File: config.mk
export PLATFORM = ihp-sg13g2
export DESIGN_NAME = float_byte_assembler
export DESIGN_NICKNAME = d
export VERILOG_FILES = /design/src/rtl/float_byte_assembler_pkg.sv /design/src/rtl/float_byte_assembler_timer.sv /design/src/rtl/float_byte_assembler.sv
export SDC_FILE = /design/constraint.sdc
export NUM_CORES = 1
export LEC_CHECK = 0
export BUFFER_PORTS_ARGS = -buffer_cell sg13g2_buf_2
export CORE_MARGIN = 20
export CORE_UTILIZATION = 50
export CTS_BUF_LIST = sg13g2_buf_4
export DETAILED_ROUTE_END_ITERATION = 8
export PLACE_DENSITY = 0.81
export SETUP_SLACK_MARGIN = 0.02
export SYNTH_ARGS = -nofsm -noshare
export SYNTH_HDL_FRONTEND = slang
export SYNTH_SLANG_ARGS = --single-unit
File: constraint.sdc
create_clock -name clk -period 1.65 [get_ports clk]
set_input_delay 0.0825 -clock clk [delete_from_list [all_inputs] [get_ports clk]]
set_output_delay 0.0825 -clock clk [all_outputs]
set_load 0.01 [all_outputs]
File: src/rtl/float_byte_assembler_pkg.sv
// Shared definitions for the byte-serial float assembler and the downstream float classifier:
// byte-slot mapping, drop counter limit and the one-hot float class encodings.
package float_byte_assembler_pkg;

    localparam logic [7:0] DROP_MAX = 8'hFF;

    typedef enum logic [4:0] {
        FC_ZERO      = 5'b00001,
        FC_NORMAL    = 5'b00010,
        FC_SUBNORMAL = 5'b00100,
        FC_INF       = 5'b01000,
        FC_NAN       = 5'b10000
    } float_class_e;

    // Big endian keeps byte 0 in asm[23:16]; little endian keeps byte 0 in asm[7:0].
    function automatic logic [23:0] asm_store(input logic big_endian, input logic [1:0] slot,
                                              input logic [23:0] asm_q, input logic [7:0] b);
        logic [23:0] r;
        r = asm_q;
        if (big_endian) begin
            case (slot)
                2'd0:    r[23:16] = b;
                2'd1:    r[15:8]  = b;
                default: r[7:0]   = b;
            endcase
        end else begin
            case (slot)
                2'd0:    r[7:0]   = b;
                2'd1:    r[15:8]  = b;
                default: r[23:16] = b;
            endcase
        end
        return r;
    endfunction

    function automatic logic [31:0] word_join(input logic big_endian, input logic [23:0] asm_q,
                                              input logic [7:0] b);
        return big_endian ? {asm_q, b} : {b, asm_q};
    endfunction

    function automatic logic [7:0] drop_inc(input logic [7:0] cnt);
        return (cnt == DROP_MAX) ? DROP_MAX : cnt + 8'd1;
    endfunction

endpackage

File: src/rtl/float_byte_assembler_timer.sv
// Inter-byte idle counter; expired pulses on the cycle whose edge would bring the count to TIMEOUT.
module byte_idle_timer #(
    parameter int TIMEOUT = 16
) (
    input  logic clk,
    input  logic rst_n,
    input  logic run,
    input  logic clear,
    output logic expired
);
    localparam int CNT_W = (TIMEOUT > 0) ? $clog2(TIMEOUT + 1) : 1;
    localparam logic [CNT_W-1:0] LAST = CNT_W'((TIMEOUT > 0) ? TIMEOUT - 1 : 0);
    localparam logic ENABLED = (TIMEOUT > 0);

    logic [CNT_W-1:0] idle;

    assign expired = ENABLED && run && (idle == LAST);

    always_ff @(posedge clk or negedge rst_n) begin
        if (!rst_n) begin
            idle <= '0;
        end else if (clear || expired) begin
            idle <= '0;
        end else if (run) begin
            idle <= idle + 1'b1;
        end
    end

endmodule

File: src/rtl/float_byte_assembler.sv
// Collects four accepted bytes into a 32-bit float word behind a valid/ready output,
// recovering from broken frames via in_sof or an inter-byte timeout.
module float_byte_assembler
    import float_byte_assembler_pkg::*;
#(
    parameter int BIG_ENDIAN = 1,
    parameter int TIMEOUT    = 16
) (
    input  logic        clk,
    input  logic        rst_n,
    input  logic [7:0]  in_byte,
    input  logic        in_valid,
    input  logic        in_sof,
    output logic        in_ready,
    output logic [31:0] num_out,
    output logic        num_valid,
    input  logic        num_ready,
    output logic [7:0]  drop_cnt,
    output logic        busy
);
    localparam logic BE = (BIG_ENDIAN != 0);

    logic [1:0]  idx, idx_nxt;
    logic [23:0] asm_q, asm_nxt;
    logic [31:0] out_nxt;
    logic        vld_nxt;
    logic [7:0]  drop_nxt;
    logic        accept;
    logic        expired;

    assign in_ready = !num_valid || num_ready;
    assign busy     = (idx != 2'd0);
    assign accept   = in_valid && in_ready;

    byte_idle_timer #(.TIMEOUT(TIMEOUT)) u_timer (
        .clk     (clk),
        .rst_n   (rst_n),
        .run     (busy && !accept),
        .clear   (accept),
        .expired (expired)
    );

    always_ff @(posedge clk or negedge rst_n) begin
        if (!rst_n) begin
            idx       <= 2'd0;
            asm_q     <= '0;
            num_out   <= '0;
            num_valid <= 1'b0;
            drop_cnt  <= '0;
        end else begin
            idx       <= idx_nxt;
            asm_q     <= asm_nxt;
            num_out   <= out_nxt;
            num_valid <= vld_nxt;
            drop_cnt  <= drop_nxt;
        end
    end

    // An accepted byte always beats a timeout expiring in the same cycle.
    always_comb begin
        idx_nxt  = idx;
        asm_nxt  = asm_q;
        out_nxt  = num_out;
        vld_nxt  = num_valid && !num_ready;
        drop_nxt = drop_cnt;
        if (accept) begin
            if (in_sof) begin
                asm_nxt = asm_store(BE, 2'd0, asm_q, in_byte);
                idx_nxt = 2'd1;
                if (idx != 2'd0) begin
                    drop_nxt = drop_inc(drop_cnt);
                end
            end else if (idx == 2'd3) begin
                out_nxt = word_join(BE, asm_q, in_byte);
                vld_nxt = 1'b1;
                idx_nxt = 2'd0;
            end else begin
                asm_nxt = asm_store(BE, idx, asm_q, in_byte);
                idx_nxt = idx + 2'd1;
            end
        end else if (expired) begin
            idx_nxt  = 2'd0;
            drop_nxt = drop_inc(drop_cnt);
        end
    end

endmodule

After elaboration in Yosys (flattened, before gate mapping)
Cells that the tools add are included.
{"block": "word_totals", "reg_bits": 72, "in_bits": 13, "out_inout_bits": 43, "wordCells": 60}
{"block": "op_classes", "addsub": 3, "eq_ne": 7, "mux": 19, "bitwise": 3, "n_reduce_logical": 20}
{"op": "$mux 8", "n": 8}
{"op": "$mux 24", "n": 2}
{"op": "$mux 5", "n": 2}
{"op": "$reduce_and 3->1", "n": 3}
{"op": "$add 8x1->8 const B", "n": 1}
{"op": "$eq 8x8->1 const B", "n": 1}
{"op": "$mux 2", "n": 4}
{"op": "$reduce_and 4->1", "n": 2}
{"op": "$reduce_bool 2->1", "n": 4}
{"op": "$ne 2x2->1 const B", "n": 3}
{"op": "$add 5x1->5 const B", "n": 1}
{"op": "$eq 5x4->1 const B", "n": 1}
{"op": "$logic_and 1x1->1", "n": 4}
{"op": "$logic_not 1->1", "n": 3}
{"op": "$mux 1", "n": 3}
{"op": "$not 1->1", "n": 3}
{"op": "$add 2x1->2 const B", "n": 1}
{"op": "$eq 2x1->1 const B", "n": 1}
{"op": "$eq 2x2->1 const B", "n": 1}
{"op": "$logic_not 2->1", "n": 1}
{"op": "$logic_or 1x1->1", "n": 2}
{"op": "$reduce_or 2->1", "n": 1}

Depth between registers and ports, before layout
Gate-level depths: netlist of the first run.
{"block": "depth", "ltp_word": 8, "ltp_mapped": 8, "ltp_nobuf": 6}

Hierarchy
Synthesis of the first run repeated with hierarchy kept, for this count alone.
{"block": "unflattened", "hier_cells": 209, "area_unflattened_um2": 5350.7}
{"mod": "float_byte_assembler", "n_inst": 1, "cells_per_inst": 189, "area_each_um2": 4955.1, "seq_area_each_um2": 3282.2}
{"mod": "byte_idle_timer", "n_inst": 1, "cells_per_inst": 20, "area_each_um2": 395.5, "seq_area_each_um2": 244.9}

Worst setup path before layout of the first run
Ideal clock, no wire load.
{"block": "synth_path", "kind": "register to register", "start": "reg idx[0]", "end": "reg num_out[0]", "setup_ps": 122, "t_arrival_ps": 952, "required_ps": 1528, "setup_slack_ps": 576, "stages_incl_launch_ff": 6, "n_path_buf": 1, "period_less_slack_ps": 1074, "path_cell_list": "dfrbpq_1 nor2b_1 nand2_2 nor2_2 buf_8 mux2_1"}
{"block": "synth_via", "elab_chain_len": 2}
{"item": "from (decl)", "line": "float_byte_assembler.sv:23", "text": "logic [1:0] idx, idx_nxt;"}
{"item": "from (signal assigned)", "line": "float_byte_assembler.sv:51", "text": "idx <= idx_nxt;"}
{"item": "$eq 2x2->1", "line": "float_byte_assembler.sv:73", "text": "end else if (idx == 2'd3) begin"}
{"item": "$reduce_and 3->1 (no source line)"}
{"item": "to (signal assigned)", "line": "float_byte_assembler.sv:53", "text": "num_out <= out_nxt;"}
{"item": "to (decl)", "line": "float_byte_assembler.sv:15", "text": "output logic [31:0] num_out,"}
Every way passes these cells.
A chain may end at the register's enable or synchronous reset.

Worst setup path after layout of the first run
{"block": "layout_path", "start": "reg idx[0]", "end": "reg num_out[15]"}
Same word-level chain as after synthesis.

==> flow_summary.toml, run 1 <==
[cts]
cts_num_sinks = 72
path_clk_slew_ps = 40
cts_max_level = 4
cts_max_path_buffers = 2
ctsResizeCount = 0
cts_root_buffer = "buf_4"
insertion_delay_ps = 280
cts_tree = "built"
cts_setup_buffers = 0
numCtsBuffers = 17

[place]
place_ws_ps = 330
place_congestion = 0.517
dpl.cell_count = 286
place_hpwl_mm = 6.64
port_buffers = 55
place_area_um2 = 5900

[finish]
multi_input_area_um2 = 1710
final_cells = 313
antenna_cells = 0
stdcell_area_um2 = 6220
final_util_pct = 61.4
nets = 320
fillers = 495
syn2layout_area_growth_pct = 15.6
register_area_um2 = 3530
layout-drive-gt1-share_pct = 24.6

[run]
cap_violations = 0

[global_routing]
grt_overflow = 0
grt_start_max_net_pins = 17
grt_pass1_vias = 2027
grt_pass1_wl_mm = 13.3
antenna_found_initial = 0
grt_use_total_pct = 6.02

[sta]
setup_viol = 0
tns_ps = 0
relSlewSlack_pct = 81.0
drv_fanout = 1
rsz0062_at_grt = "no"
skew_ps = 5.19
finalWorstSetupSlack_ps = 316
min_period_ps = 1330
fin_crit_sh_pct = 80.9
hold_violations = 0
fmax_ghz = 0.749
tightest_slew_ps = 477
slew_viol_final = 0

[hold_path]
holdPathEnd = "asm_q[21]"
min_path_cells = 3
hp-class = "in -> reg"
min_from = "in_byte[5]"

[synthesis]
synth.top_cell.area_share_pct = 65.5
synth_nets = 234
ys_types = 28
post-synth-top-count-cell = "dfrbpq_1"
synth_ff_type = "dfrbpq_1"
synth_top_area_cell = "dfrbpq_1"
ys_ff_latch = 72
yosys-top-cells-area = "dfrbpq_1 (66%), mux2_1 (18%), nand2_1 (3.8%)"
syn_inst = 221
synth_seq_area_share_pct = 65.5
ys_top_cells_by_count = "dfrbpq_1 (72), mux2_1 (53), nand2_1 (28), o21ai_1 (14)"
syn_area_um2 = 5380
avgSynthCellArea_um2 = 24.4
synth_warnings = 1

[setup_path]
crit_slowest_cell = "buf_1"
r2r_slack_ps = 320
worstSetupPathType = "reg -> reg"
rr_endpoint = "num_out[15]"
critPathCaptureType = "flop"
crit_path_start_kind = "flop"
max_stage_delay_ps = 270
crit_chain = "nor2b_1 -> nand2_2 -> nor2_2 -> buf_1 -> mux2_1"
r2r-start = "idx[0]"
critPathRequiredTime_ps = 1820
arrival_ps = 1500
worstPathMaxFanout = 8
rr_worst_depth = 5

[routing]
drt-metal2-wl_mm = 4.56
first_pass_iters = 4
dr_total_vias = 1814
wl_metal4_um = 77
dr_wl_metal3_mm = 3.94
wl_per_cell_um = 27.4
drt_wl_total_mm = 8.58
vias_per_cell = 5.80
drc = 0
ant_nets = 0
drtIter0Drc = 101

[pwr]
power_density_nw_per_um2 = 838
peakVddDrop_v = 0.00699
p_leak_nw = 285

[floorplanning]
die_h_um = 144
nWellTaps = 0
die_x_um = 144
boundaryPins = 56
core_area_um2 = 10100
dieArea_um2 = 20700
rows = 26
initial_core_util_pct = 53.1

[outcome]
status = "complete, but fails checks"
violations = "fanout limit"
[power by group]
group	switching (mW)	internal (mW)
Sequential	0.263	3.25
Clock	0.388	0.389
Combinational	0.381	0.544
Total	1.03	4.18
[state kept, by name, indices dropped and copies added (netlist names)]
signal / flops
u_timer.idle: 5
drop_cnt: 8
num_out: 32
asm_q: 24
num_valid: 1
idx: 2
[critical path, delay by kind of cell (launching register included)]
kind | cells | cell delay (ps)
and+or+nand+nor | 3 | 490
buffers and inverters | 1 | 270
DFF | 1 | 230
muxes | 1 | 210
[layout by cell type (no fill, tap or decap), types with 2 or more instances in the layout]
cell type      netlist  routed
nand3_1              3       3
nor2_1               7       7
a21oi_1              3       3
mux2_1              53      53
nand3b_1             2       2
dlygate4sd3_1        0       2
and2_1               3       3
buf_2                2      55
o21ai_1             14      14
a22oi_1              2       2
nand2_1             28      28
and3_1               2       2
xor2_1               3       3
buf_4                0      17
dfrbpq_1            72      72
nor2b_1              2       2
inv_1                7      15
buf_1                3      18
nand4_1              2       2
[stage by stage]
step / hold slack (ps) / total power [mW]
global route: 1.84 / 5.44
global placement: 272 / 4.45
CTS: 3.81 / 5.27
finish: 13.2 / 5.21
floorplan: 180 / 3.98
detailed placement: 282 / 4.50
[area by class of cell]
cell class	instances	area share, %
sequential	72	56.7
multi-input combinational	134	27.4
timing repair buffer	75	10.6
clock buffer	17	3.97
clock inverter	8	0.700
inverter	7	0.612
[layer usage]
layer | track usage, % | part of all wire [%] | up-vias
Metal4 | 0 | 0.90 | 0
Metal1 | - | - | 1000
Metal5 | 0 | 0 | -
Metal3 | 9.57 | 46 | 15
Metal2 | 15.1 | 53 | 799
[logic make-up (layout without fill, tap and decap cells)]
group | count (synthesis) | count (layout) | share of synthesized area, %
AOI/OAI and AO/OA | 20 | 20 | 3.51
xor gates and xnor gates | 4 | 4 | 1.08
buffers and inverters | 15 | 107 | 2.76
DFF | 72 | 72 | 65.5
muxes | 53 | 53 | 17.9
and+or+nand+nor | 57 | 57 | 9.24
[what timing repair did]
item	CTS	global route
endpoints found under the setup margin	0	0
hold endpoints to repair	2	0
hold buffers	2	0
[worst max path at each step]
stage / startpoint / depth (start not counted) / to
floorplan: idx[0] / 5 / num_out[0]
global placement: idx[0] / 5 / num_out[15]
detailed placement: idx[0] / 5 / num_out[2]
CTS: idx[0] / 5 / num_out[6]
global route: idx[0] / 5 / num_out[15]
finish: idx[0] / 5 / num_out[15]
(Power assumes the default switching activity.)
==> inputs of run 2 (changes only) <==
--- a/config.mk
+++ b/config.mk
@@ -5,6 +5,7 @@
 export SDC_FILE = /design/constraint.sdc
 export NUM_CORES = 1
 export LEC_CHECK = 0
+export ABC_AREA = 1
 export BUFFER_PORTS_ARGS = -buffer_cell sg13g2_buf_2
 export CORE_MARGIN = 20
 export CORE_UTILIZATION = 50
==> constraint.sdc (replaced) <==
create_clock -name clk -period 1.3 [get_ports clk]
set_input_delay 0.065 -clock clk [delete_from_list [all_inputs] [get_ports clk]]
set_output_delay 0.065 -clock clk [all_outputs]
set_load 0.01 [all_outputs]
==> run 2 against run 1 <==
The run still ends with fanout limit unresolved; sequential cell count did not move; synthesized cell count grew 29%; die area grew 0.75%; global-route usage rose by 0.49 points; register-to-register slack lost 190 ps; critical path type is now in -> reg; largest power group unchanged.
==> flow_summary.toml, run 2 <==
[outcome]
status = "complete, but fails checks"
violations = "fanout limit"

[floorplanning]
rows = 26
initial_core_util_pct = 53.4
dieArea_um2 = 20800
die_x_um = 144
boundaryPins = 56
core_area_um2 = 10200
nWellTaps = 0
die_h_um = 144

[cts]
path_clk_slew_ps = 40
cts_num_sinks = 72
ctsResizeCount = 0
hold_buffers = 9
cts_tree = "built"
cts_max_path_buffers = 2
cts_setup_buffers = 0
insertion_delay_ps = 280
numCtsBuffers = 17
cts_max_level = 4
cts_root_buffer = "buf_4"

[setup_path]
worstPathMaxFanout = 8
crit_path_start_kind = "input port"
r2r-start = "num_valid"
max_stage_delay_ps = 360
crit_chain = "dlygate4sd3_1 -> buf_2 -> nor2_2 -> inv_4 -> nand2_2 -> inv_4 -> nand2_2 -> buf_2 -> buf_1 -> nand2_1 -> o21ai_1"
rr_worst_depth = 10
rr_endpoint = "num_out[31]"
r2r_slack_ps = 130
arrival_ps = 1320
critPathCaptureType = "flop"
critPathRequiredTime_ps = 1450
worstSetupPathType = "in -> reg"
crit_slowest_cell = "dlygate4sd3_1"

[finish]
antenna_cells = 0
mostFrequentLayoutCell = "dfrbpq_1"
layout-drive-gt1-share_pct = 22.7
top_regs = "num_out (32), asm_q (24), drop_cnt (8)"
largest_reg_flops = 32
final_cell_mix = "dfrbpq_1 (72), buf_2 (57), o21ai_1 (52)"
final_cells = 392
syn2layout_area_growth_pct = 19.7
nets = 399
multi_input_area_um2 = 1600
final_util_pct = 63.9
fillers = 512
top_register = "num_out"
register_area_um2 = 3530

[place]
dpl.cell_count = 358
place_ws_ps = 194
place_congestion = 0.511
place_hpwl_mm = 7.54
port_buffers = 55

[run]
cap_violations = 0

[pwr]
power_density_nw_per_um2 = 1000
clkPwrFrac_pct = 15.2
pwr-share-seq_pct = 66.3
peakVddDrop_v = 0.0204
p_leak_nw = 269
switchingPower_mw = 1.39
pwr-share-comb_pct = 18.5
internal-power_mw = 5.15
p_sw_share_pct = 21.3

[sta]
rsz0062_at_grt = "no"
tns_ps = 0
drv_fanout = 1
slew_viol_final = 0
skew_ps = 4.56
fin_crit_sh_pct = 90.0
relSlewSlack_pct = 90.1
hold_ws_ps = 43.9
hold_violations = 0
fmax_ghz = 0.855
min_period_ps = 1170
tightest_slew_ps = 248
setup_viol = 0
finalWorstSetupSlack_ps = 130

[synthesis]
ys_types = 24
synth.top_cell.area_share_pct = 64.9
ys_top_cells_by_count = "dfrbpq_1 (72), o21ai_1 (52), nand2_1 (45), inv_1 (32), mux2_1 (16)"
synth_ff_type = "dfrbpq_1"
ys_ff_latch = 72
syn_inst = 284
post-synth-top-count-cell = "dfrbpq_1"
syn_area_um2 = 5440
synth_seq_area_share_pct = 64.9
yosys-top-cells-area = "dfrbpq_1 (65%), o21ai_1 (8.7%), nand2_1 (6.0%)"
synth_top_area_cell = "dfrbpq_1"
synth_warnings = 1
synth_nets = 297
avgSynthCellArea_um2 = 19.1

[hold_path]
holdPathEnd = "idx[0]"
min_from = "in_sof"
hp-class = "in -> reg"
min_path_cells = 3

[global_routing]
grt_use_total_pct = 6.50
grt_pass1_wl_mm = 15.1
antenna_found_initial = 0
grt_start_max_net_pins = 17
grt_pass1_vias = 2332
grt_overflow = 0

[routing]
ant_nets = 0
dr_wl_metal3_mm = 4.09
first_pass_iters = 4
vias_per_cell = 5.78
drt_wl_total_mm = 9.71
dr_total_vias = 2265
drtIter0Drc = 171
wl_per_cell_um = 24.8
wl_metal4_um = 374
drc = 0
drt-metal2-wl_mm = 5.25
-- run 2: worst max-delay path by stage --
stage,end,slack [ps],start,cells after the start
finish,num_out[31],130,num_ready,11
floorplan,drop_cnt[6],390,drop_cnt[2],5
detailed placement,num_out[31],190,num_valid,10
global placement,asm_q[7],240,num_valid,6
CTS,num_out[31],170,num_valid,10
global route,num_out[31],30,num_valid,10
-- run 2: metal layers --
metal,share of wire [%],up-vias,track usage [%]
Metal3,42,59,9.62
Metal5,0,-,0
Metal1,-,1201,-
Metal4,3.9,0,0.263
Metal2,54,1005,17.1
-- run 2: cell type report --
type                       instances  share of cell area, %
clock buffer                      17                   3.79
multi-input combinational        168                   24.6
inverter                          35                   3.12
timing repair buffer              92                   13.6
clock inverter                     8                  0.669
sequential                        72                   54.2
-- run 2: through the flow --
step	area, um^2	power, mW
after CTS	6510	6.60
after detailed placement	6070	5.60
after global placement	6070	5.54
final	6510	6.54
after global routing	6510	6.84
after floorplan	5440	4.93
-- run 2: logic make-up after synthesis --
family | synth area share (%)
DFF | 64.9
xor gates and xnor gates | 0.267
muxes | 5.34
AOI/OAI and AO/OA | 9.61
and+or+nand+nor | 14.3
buffers and inverters | 5.64
-- run 2: power groups by stage --
stage          Combinational [mW]  Clock (mW)  Sequential (mW)
3_5_place_dp                 1.22           0             4.38
2_1_floorplan               0.522           0             4.41
6_report                     1.21       0.991             4.34
4_1_cts                      1.24        1.02             4.35
5_1_grt                      1.35        1.09             4.40
3_3_place_gp                 1.17           0             4.37
-- run 2: worst max-delay path, delay by kind of cell --
family / cells / cell delay, ps
compound gates: 1 / 60
buf+inv: 6 / 860
simple gates: 4 / 330
